<file path="src/rtl/pipeline_pkg.sv">
// Shared types and constants for the pipeline stall/flush controller and the
// pipeline registers it steers.
package pipeline_pkg;

   typedef enum logic {
      RUN     = 1'b0,
      WAIT_IF = 1'b1
   } ctrl_state_t;

   // Stage index doubles as the index of the pipeline register that follows it.
   localparam int STG_PC  = 0;
   localparam int STG_IF  = 1;
   localparam int STG_ID  = 2;
   localparam int STG_EX  = 3;
   localparam int STG_MEM = 4;
   localparam int NUM_STG = 5;

   // Instruction word loaded into IF/ID when it takes a bubble (addi x0,x0,0).
   localparam logic [31:0] NOP_INSTR = 32'h0000_0013;

   // Highest-priority stalling stage, or STG_PC when nothing stalls.
   function automatic logic [2:0] stall_level(input logic req_if, input logic req_id,
                                              input logic req_ex, input logic req_mem);
      logic [2:0] lvl;
      lvl = 3'(STG_PC);
      if (req_if)  lvl = 3'(STG_IF);
      if (req_id)  lvl = 3'(STG_ID);
      if (req_ex)  lvl = 3'(STG_EX);
      if (req_mem) lvl = 3'(STG_MEM);
      return lvl;
   endfunction

endpackage

</file>
<file path="src/rtl/pipeline_ctrl.sv">
// Stall/flush controller for the 5-stage pipeline: per-register enables and
// bubbles, exception redirect sequencing and a saturating stall counter.
module pipeline_ctrl
   import pipeline_pkg::*;
#(
   parameter int ADDR_W = 32,
   parameter int CNT_W  = 32
) (
   input  logic              clk,
   input  logic              rst,
   input  logic              stallreq_if,
   input  logic              stallreq_id,
   input  logic              stallreq_ex,
   input  logic              stallreq_mem,
   input  logic              excp_valid,
   input  logic [ADDR_W-1:0] excp_target,
   output logic              pc_en,
   output logic              pc_load,
   output logic [ADDR_W-1:0] new_pc,
   output logic              if_id_en,
   output logic              id_ex_en,
   output logic              ex_mem_en,
   output logic              mem_wb_en,
   output logic              if_id_bubble,
   output logic              id_ex_bubble,
   output logic              ex_mem_bubble,
   output logic              mem_wb_bubble,
   output logic              flush,
   output logic              busy_redirect,
   output logic [CNT_W-1:0]  stall_cycles
);

   ctrl_state_t       r_state;
   ctrl_state_t       w_state_next;
   logic [ADDR_W-1:0] r_pending_pc;
   logic [ADDR_W-1:0] w_pending_pc_next;
   logic [CNT_W-1:0]  r_stall_cycles;
   logic              w_cnt_inc;
   logic              w_exc;
   logic              w_any_req;
   logic [2:0]        w_lvl;
   logic [NUM_STG-1:1] w_reg_en;
   logic [NUM_STG-1:1] w_reg_bub;

   assign w_exc     = excp_valid & ~stallreq_mem;
   assign w_any_req = stallreq_if | stallreq_id | stallreq_ex | stallreq_mem;
   assign w_lvl     = stall_level(stallreq_if, stallreq_id, stallreq_ex, stallreq_mem);

   // Registers upstream of the stalling stage hold, the one right after it
   // takes the bubble, everything downstream keeps draining.
   genvar gi;
   generate
      for (gi = 1; gi < NUM_STG; gi++) begin : g_reg
         assign w_reg_en[gi]  = (w_lvl == 3'(STG_PC)) || (3'(gi) > w_lvl);
         assign w_reg_bub[gi] = (w_lvl == 3'(gi));
      end
   endgenerate

   always_ff @(posedge clk or negedge rst) begin
      if (!rst) begin
         r_state        <= RUN;
         r_pending_pc   <= '0;
         r_stall_cycles <= '0;
      end else begin
         r_state      <= w_state_next;
         r_pending_pc <= w_pending_pc_next;
         if (w_cnt_inc && !(&r_stall_cycles))
            r_stall_cycles <= r_stall_cycles + CNT_W'(1);
      end
   end

   always_comb begin
      w_state_next      = r_state;
      w_pending_pc_next = r_pending_pc;
      w_cnt_inc         = 1'b0;
      pc_en             = 1'b0;
      pc_load           = 1'b0;
      new_pc            = excp_target;
      if_id_en          = 1'b0;
      id_ex_en          = 1'b0;
      ex_mem_en         = 1'b0;
      mem_wb_en         = 1'b0;
      if_id_bubble      = 1'b0;
      id_ex_bubble      = 1'b0;
      ex_mem_bubble     = 1'b0;
      mem_wb_bubble     = 1'b0;
      flush             = 1'b0;
      busy_redirect     = 1'b0;

      if (!rst) begin
         flush  = 1'b1;
         new_pc = '0;
      end else begin
         case (r_state)
            RUN: begin
               if (w_exc) begin
                  flush = 1'b1;
                  if (!stallreq_if) begin
                     pc_en   = 1'b1;
                     pc_load = 1'b1;
                  end else begin
                     w_state_next      = WAIT_IF;
                     w_pending_pc_next = excp_target;
                  end
               end else begin
                  pc_en         = (w_lvl == 3'(STG_PC));
                  if_id_en      = w_reg_en[STG_IF];
                  id_ex_en      = w_reg_en[STG_ID];
                  ex_mem_en     = w_reg_en[STG_EX];
                  mem_wb_en     = w_reg_en[STG_MEM];
                  if_id_bubble  = w_reg_bub[STG_IF];
                  id_ex_bubble  = w_reg_bub[STG_ID];
                  ex_mem_bubble = w_reg_bub[STG_EX];
                  mem_wb_bubble = w_reg_bub[STG_MEM];
                  w_cnt_inc     = w_any_req;
               end
            end
            WAIT_IF: begin
               // Pipeline is empty here; only the fetch miss matters.
               flush         = 1'b1;
               busy_redirect = 1'b1;
               new_pc        = r_pending_pc;
               if (!stallreq_if) begin
                  pc_en        = 1'b1;
                  pc_load      = 1'b1;
                  w_state_next = RUN;
               end
            end
            default: w_state_next = RUN;
         endcase
      end
   end

   assign stall_cycles = r_stall_cycles;

endmodule

</file>
<file path="config.mk">
export PLATFORM = asap7
export DESIGN_NAME = pipeline_ctrl
export DESIGN_NICKNAME = d
export VERILOG_FILES = /design/src/rtl/pipeline_pkg.sv /design/src/rtl/pipeline_ctrl.sv
export SDC_FILE = /design/constraint.sdc
export NUM_CORES = 1
export LEC_CHECK = 0
export ABC_CLOCK_PERIOD_IN_PS = 390
export BUFFER_PORTS_ARGS = -buffer_cell BUFx2_ASAP7_75t_R
export CAP_MARGIN = 20
export CORE_MARGIN = 1.5
export CORE_UTILIZATION = 54
export CORNER = TC
export CTS_CLUSTER_DIAMETER = 15
export CTS_CLUSTER_SIZE = 40
export DETAILED_ROUTE_END_ITERATION = 8
export HOLD_SLACK_MARGIN = 12.0
export PLACE_DENSITY = 0.84
export SLEW_MARGIN = 20
export SYNTH_ARGS = -nofsm -noshare
export SYNTH_HDL_FRONTEND = slang
export SYNTH_SLANG_ARGS = --single-unit
</file>
<file path="constraint.sdc">
# times in ps, capacitances in fF
create_clock -name clk -period 390 [get_ports clk]
set_input_delay 58.5 -clock clk [delete_from_list [all_inputs] [get_ports clk]]
set_output_delay 58.5 -clock clk [all_outputs]
set_load 3 [all_outputs]
</file>
==> flow_metrics.env, run 1 <==
export IMPL_ys_warn_count=1
export IMPL_ys_seq_elements=65
export IMPL_nets=627
export IMPL_maxCapViolCount=0
export IMPL_slew_headroom_pct=56.0
export IMPL_ios=115
export IMPL_ys_seq_area_share_pct=45.4
export IMPL_chipHeight_um=13.0
export IMPL_reg2reg_depth=5
export IMPL_ir_drop_uv=3530
export IMPL_slowest_delay_ps=79
export IMPL_htreeDepth=3
export IMPL_post_route_util_pct=72.8
export IMPL_fp_row_count=36
export IMPL_fmax_mhz=2730
export IMPL_drcViolationCount=0
export IMPL_status="finished, final reports clean"
export IMPL_post_cts_resized=0
export IMPL_cts_made_buffers=9
export IMPL_min_period_ps=366
export IMPL_clkLatencyLatePin_ps=64
export IMPL_first_global_vias=4041
export IMPL_critical_path_class="flop to output port"
export IMPL_cp_arrival_ps=308
export IMPL_setup_tns_ps=0
export IMPL_critPathCaptureType="output port"
export IMPL_n_fill_cell=496
export IMPL_drt_initial_drc_count=157
export IMPL_finalSetupViolCount=0
export IMPL_p_per_area_mw_per_mm2=8390
export IMPL_antenna_cells=0
export IMPL_power_leakage_nw=53.0
export IMPL_cts_sinks=65
export IMPL_dpl_cell_count=617
export IMPL_hold_viol_final=0
export IMPL_start_util_pct=55.9
export IMPL_netlist_area_leader_share_pct=45.4
export IMPL_overflow=0
export IMPL_synth_area_leader_cell="DFFASRHQNx1"
export IMPL_hp_class="primary input to async pin"
export IMPL_die_w_um=13.0
export IMPL_dp_final_hpwl_um=935
export IMPL_finalNonFillerCells=665
export IMPL_drive_gt1_share_pct=40.8
export IMPL_cts_buffer_depth=2
export IMPL_synth_distinct_cells=32
export IMPL_cp_cell_sequence="INVx2 > BUFx6f > NAND2x1 > OA211x2 > BUFx2"
export IMPL_gr_usage_all_layers_pct=9.01
export IMPL_cts_tree="done"
export IMPL_fin_worst_skew_ps=7.71
export IMPL_die_area_um2=170
export IMPL_viasPerCell=6.81
export IMPL_required_ps=332
export IMPL_routabilityCongestion=0.568
export IMPL_clockRootBuffer="BUFx2"
export IMPL_wl_per_cell_um=1.94
export IMPL_dp_slack_ps=46.5
export IMPL_synth_avg_cell_area_um2=0.143
export IMPL_hold_slack_ps=28.8
export IMPL_area_growth_pct=30.2
export IMPL_firstDrtPassIters=4
export IMPL_netlist_area_um2=54.3
export IMPL_grt_start_max_net_pins=104
export IMPL_detail_route_antenna_nets=0
export IMPL_syn_inst=381
export IMPL_critPathMaxFanout=21
export IMPL_grt_pass1_wl_mm=1.98
export IMPL_slew_viol_final=0
export IMPL_fin_ws_ps=23.6
export IMPL_wirelength_mm=1.29
export IMPL_yosys_top_cells_area="DFFASRHQNx1 45%, OA211x2 7.3%, NOR2x1 6.8%, NAND2x1 6.0%, AO21x1 5.5%"
export IMPL_core_um2=97.1
export IMPL_clk_pin_slew_ps=34
export IMPL_numPortBuffers=114
export IMPL_num_vias=4529
export IMPL_worst_pin_slew_ps=141
export IMPL_rsz0062_at_grt="false"
export IMPL_min_period_over_period_pct=94.0
export IMPL_worst_path_max_delay_cell="DFFASRHQNx1"
export IMPL_start_kind="flop"
## layout by cell type, fill, tap and decap left out, types with 2 or more instances in the layout
cell type,n
AND2x2,9
AND3x1,7
AND4x1,3
AO21x1,34
AOI21x1,5
BUFx10,2
BUFx2,156
BUFx3,2
BUFx6f,5
DFFASRHQNx1,65
INVx1,41
INVx4,2
NAND2x1,37
NOR2x1,42
NOR3x1,3
OA211x2,34
OA21x2,9
OR3x1,18
OR4x1,14
OR4x2,2
OR5x1,7
TIEHIx1,65
XNOR2x1,5
XNOR2x2,13
## layout make-up
cell class                 instances  area (µm²)  share of cell area (%)
multi-input combinational        252        26.1                    37.0
inverter                          42        1.85                    2.62
sequential                        65        24.6                    34.9
timing repair buffer             153        11.5                    16.3
tie                               65        2.84                    4.02
tap                               72        2.10                    2.97
clock inverter                     3       0.248                   0.351
clock buffer                      13        1.31                    1.86
## where the power goes
part           switching [W]  internal (W)
Combinational       0.000104      0.000101
Clock              0.0000741     0.0000589
Sequential         0.0000345      0.000220
Total               0.000212      0.000381
## synth_stat cells
| master | number |
|---|---|
| AND2x2 | 9 |
| AND3x1 | 7 |
| AND4x1 | 3 |
| AND5x1 | 1 |
| AO211x2 | 1 |
| AO21x1 | 34 |
| AO221x1 | 1 |
| AO31x2 | 1 |
| AOI21x1 | 5 |
| AOI221x1 | 1 |
| AOI22x1 | 1 |
| BUFx2 | 18 |
| BUFx3 | 2 |
| BUFx6f | 1 |
| DFFASRHQNx1 | 65 |
| INVx1 | 42 |
| NAND2x1 | 37 |
| NOR2x1 | 42 |
| NOR3x1 | 3 |
| OA211x2 | 34 |
| OA21x2 | 9 |
| OAI21x1 | 1 |
| OR2x2 | 1 |
| OR2x6 | 1 |
| OR3x1 | 18 |
| OR4x1 | 14 |
| OR4x2 | 2 |
| OR5x1 | 7 |
| OR5x2 | 1 |
| TIEHIx1 | 1 |
| XNOR2x1 | 5 |
| XNOR2x2 | 13 |
## what timing repair did
action / 4_1_cts / 5_1_grt
hold buffers: 24 / 8
setup buffers: 0 / 0
hold endpoints to repair: 24 / 8
## flip-flops by register name, indices dropped and copies added, names as in the netlist
name          flops
r_pending_pc     32
stall_cycles     32
r_state           1
## final timing paths
kind / start / to / slack (ps)
max: r_state / new_pc[6] / 24
min: rst / r_pending_pc[29] / 29
max reg2reg: stall_cycles[4] / stall_cycles[31] / 45
min reg2reg: stall_cycles[31] / stall_cycles[31] / 57
max in group asynchronous: rst / r_pending_pc[2] / 316
min in group clk: excp_target[16] / r_pending_pc[16] / 29
## per-stage QoR
step	power, W	instance area, µm²
finish	0.000593	70.7
global route	0.000611	70.7
CTS	0.000592	70.1
detailed placement	0.000459	66.8
global placement	0.000455	66.8
floorplan	0.000403	57.1
## cell families (layout without fill, tap and decap cells)
| logic type | after synthesis | after routing | share of synthesized area (%) |
|---|---|---|---|
| simple gates | 146 | 146 | 25.2 |
| xor+xnor | 18 | 18 | 5.45 |
| compound gates | 88 | 88 | 17.5 |
| flops | 65 | 65 | 45.4 |
| other cells | 1 | 65 | 0.0806 |
| buf+inv | 63 | 211 | 6.39 |
## critical path: cells and delay by family, from the launching register on
kind            cells  cell delay [ps]
buf+inv             3              113
flops               1               79
compound gates      1               35
simple gates        1               11
## routing by layer
layer / up-vias / wire [µm] / GRT usage [%]
M1: 1645 / - / -
M2: 2425 / 446 / 20.5
M3: 382 / 612 / 17.3
M4: 77 / 173 / 3.36
M5: 0 / 54 / 3.21
M6: 0 / 0 / 0
M7: - / 0 / 0
(Power assumes the default switching activity.)
==> inputs of run 2 (changes only) <==
CORE_UTILIZATION = 55   (was 54)
CTS_BUF_LIST = BUFx4_ASAP7_75t_R   (was not set)
PLACE_DENSITY = 0.85   (was 0.84)
==> run 2 against run 1 <==
  * Total power decreased by 3.6%
  * Core utilization decreased by 1.8 points
  * Sequential share of layout area is 1.3 points higher
  * Register-to-register slack improved by 2 ps
  * Combinational power is 3% lower
  * Critical endpoint is now new_pc[11]
  * Largest power group unchanged
==> flow_metrics.env, run 2 (synthesis gave the netlist of run 1 again) <==
export IMPL_regToRegStartpoint="stall_cycles[2]"
export IMPL_n_fill_cell=509
export IMPL_final_area_um2=68.2
export IMPL_maxCapViolCount=0
export IMPL_hp_class="primary input to flop"
export IMPL_grt_start_max_net_pins=69
export IMPL_setup_worst_path_start="r_state"
export IMPL_critPathCaptureType="output port"
export IMPL_hp_start="excp_target[16]"
export IMPL_first_global_vias=3973
export IMPL_die_w_um=12.9
export IMPL_layout_commonest_cell="BUFx2"
export IMPL_rsz0062_at_grt="false"
export IMPL_area_growth_pct=25.5
export IMPL_slew_headroom_pct=55.0
export IMPL_firstDrtPassIters=3
export IMPL_min_period_over_period_pct=92.7
export IMPL_drt_initial_drc_count=136
export IMPL_power_leakage_nw=50.5
export IMPL_slew_viol_final=0
export IMPL_chipHeight_um=12.9
export IMPL_cts_made_buffers=9
export IMPL_die_area_um2=167
export IMPL_status="finished, final reports clean"
export IMPL_p_per_area_mw_per_mm2=8390
export IMPL_start_kind="flop"
export IMPL_drcViolationCount=0
export IMPL_numPortBuffers=114
export IMPL_reg2reg_to="stall_cycles[31]"
export IMPL_finalNonFillerCells=634
export IMPL_r2r_slack_ps=47
export IMPL_cts_buffer_depth=2
export IMPL_dp_final_hpwl_um=917
export IMPL_wl_per_cell_um=1.91
export IMPL_setup_tns_ps=0
export IMPL_core_um2=96.1
export IMPL_totalPowerFinal_w=0.000572
export IMPL_clkLatencyLatePin_ps=62
export IMPL_fmax_mhz=2770
export IMPL_dp_slack_ps=47.3
export IMPL_required_ps=332
export IMPL_critical_path_class="flop to output port"
export IMPL_routabilityCongestion=0.538
export IMPL_nets=597
export IMPL_hold_viol_final=0
export IMPL_final_cell_mix="115 x BUFx2, 65 x DFFASRHQNx1, 65 x TIEHIx1, 42 x NOR2x1, 41 x INVx1"
export IMPL_clockRootBuffer="BUFx4"
export IMPL_fp_row_count=36
export IMPL_wirelength_mm=1.21
export IMPL_worst_pin_slew_ps=144
export IMPL_detail_route_antenna_nets=0
export IMPL_ir_drop_uv=3060
export IMPL_seq_area_um2=24.6
export IMPL_drive_gt1_share_pct=37.5
export IMPL_dpl_cell_count=617
export IMPL_fin_ws_ps=28.7
export IMPL_num_vias=4278
export IMPL_critPathMaxFanout=68
export IMPL_grt_pass1_wl_mm=1.92
export IMPL_antenna_cells=0
export IMPL_viasPerCell=6.75
export IMPL_multiInputGateArea_um2=26.1
export IMPL_cts_tree="done"
export IMPL_fin_worst_skew_ps=4.51
export IMPL_hold_depth=2
export IMPL_cp_arrival_ps=303
export IMPL_cts_sinks=65
export IMPL_finalSetupViolCount=0
export IMPL_dpl_cell_area_um2=66.7
export IMPL_reg2reg_depth=5
export IMPL_gr_usage_all_layers_pct=8.73
export IMPL_ios=115
export IMPL_crit_end="new_pc[11]"
export IMPL_clk_pin_slew_ps=22
export IMPL_overflow=0
export IMPL_min_period_ps=361
export IMPL_htreeDepth=3
export IMPL_start_util_pct=56.5
run 2: cell type report:
cell class                 instances  share of cell area [%]
sequential                        65                    36.1
clock buffer                      10                    1.50
clock inverter                     5                   0.449
multi-input combinational        252                    38.4
timing repair buffer             123                    13.6
inverter                          42                    2.72
tie                               65                    4.17
tap                               72                    3.08
run 2: per-stage QoR:
stage / hold WS, ps / utilization [%]
floorplan: 37.3 / -
global placement: 56.9 / 69.4
detailed placement: 56.8 / 69.4
CTS: 15.4 / 71.0
global route: 13.7 / 71.0
finish: 16.4 / 71.0
run 2: what timing repair did:
item | 4_1_cts | 5_1_grt
endpoints found under the hold margin | 2 | 0
hold buffers | 2 | 0
setup buffers | 0 | 0
setup endpoints to repair | 0 | 0
gates resized for setup | 0 | 0
run 2: worst min-delay path by stage:
stage / end / slack [ps]
6_report: r_pending_pc[16] / 16
2_1_floorplan: r_pending_pc[0] / 37
5_1_grt: r_pending_pc[23] / 14
3_5_place_dp: r_state / 57
3_3_place_gp: r_state / 57
4_1_cts: r_pending_pc[16] / 15
run 2: critical path, cell delays in order (launching register included):
cell         delay, ps
DFFASRHQNx1         77
INVx2               15
BUFx6f              48
NAND2x1             16
OA211x2             39
BUFx2               26
run 2: layer usage:
layer | GRT usage (%) | wire [µm] | up-vias
M6 | 0 | 0 | 0
M5 | 3.47 | 60 | 0
M1 | - | - | 1584
M3 | 16.7 | 573 | 310
M7 | 0 | 0 | -
M2 | 19.4 | 439 | 2312
M4 | 3.42 | 140 | 72
run 2: power by group:
group / switching [W] / internal, W / total, W
Clock: 0.0000684 / 0.0000495 / 0.000118
Combinational: 0.000101 / 0.0000966 / 0.000198
Sequential: 0.0000346 / 0.000221 / 0.000256
Total: 0.000204 / 0.000367 / 0.000572
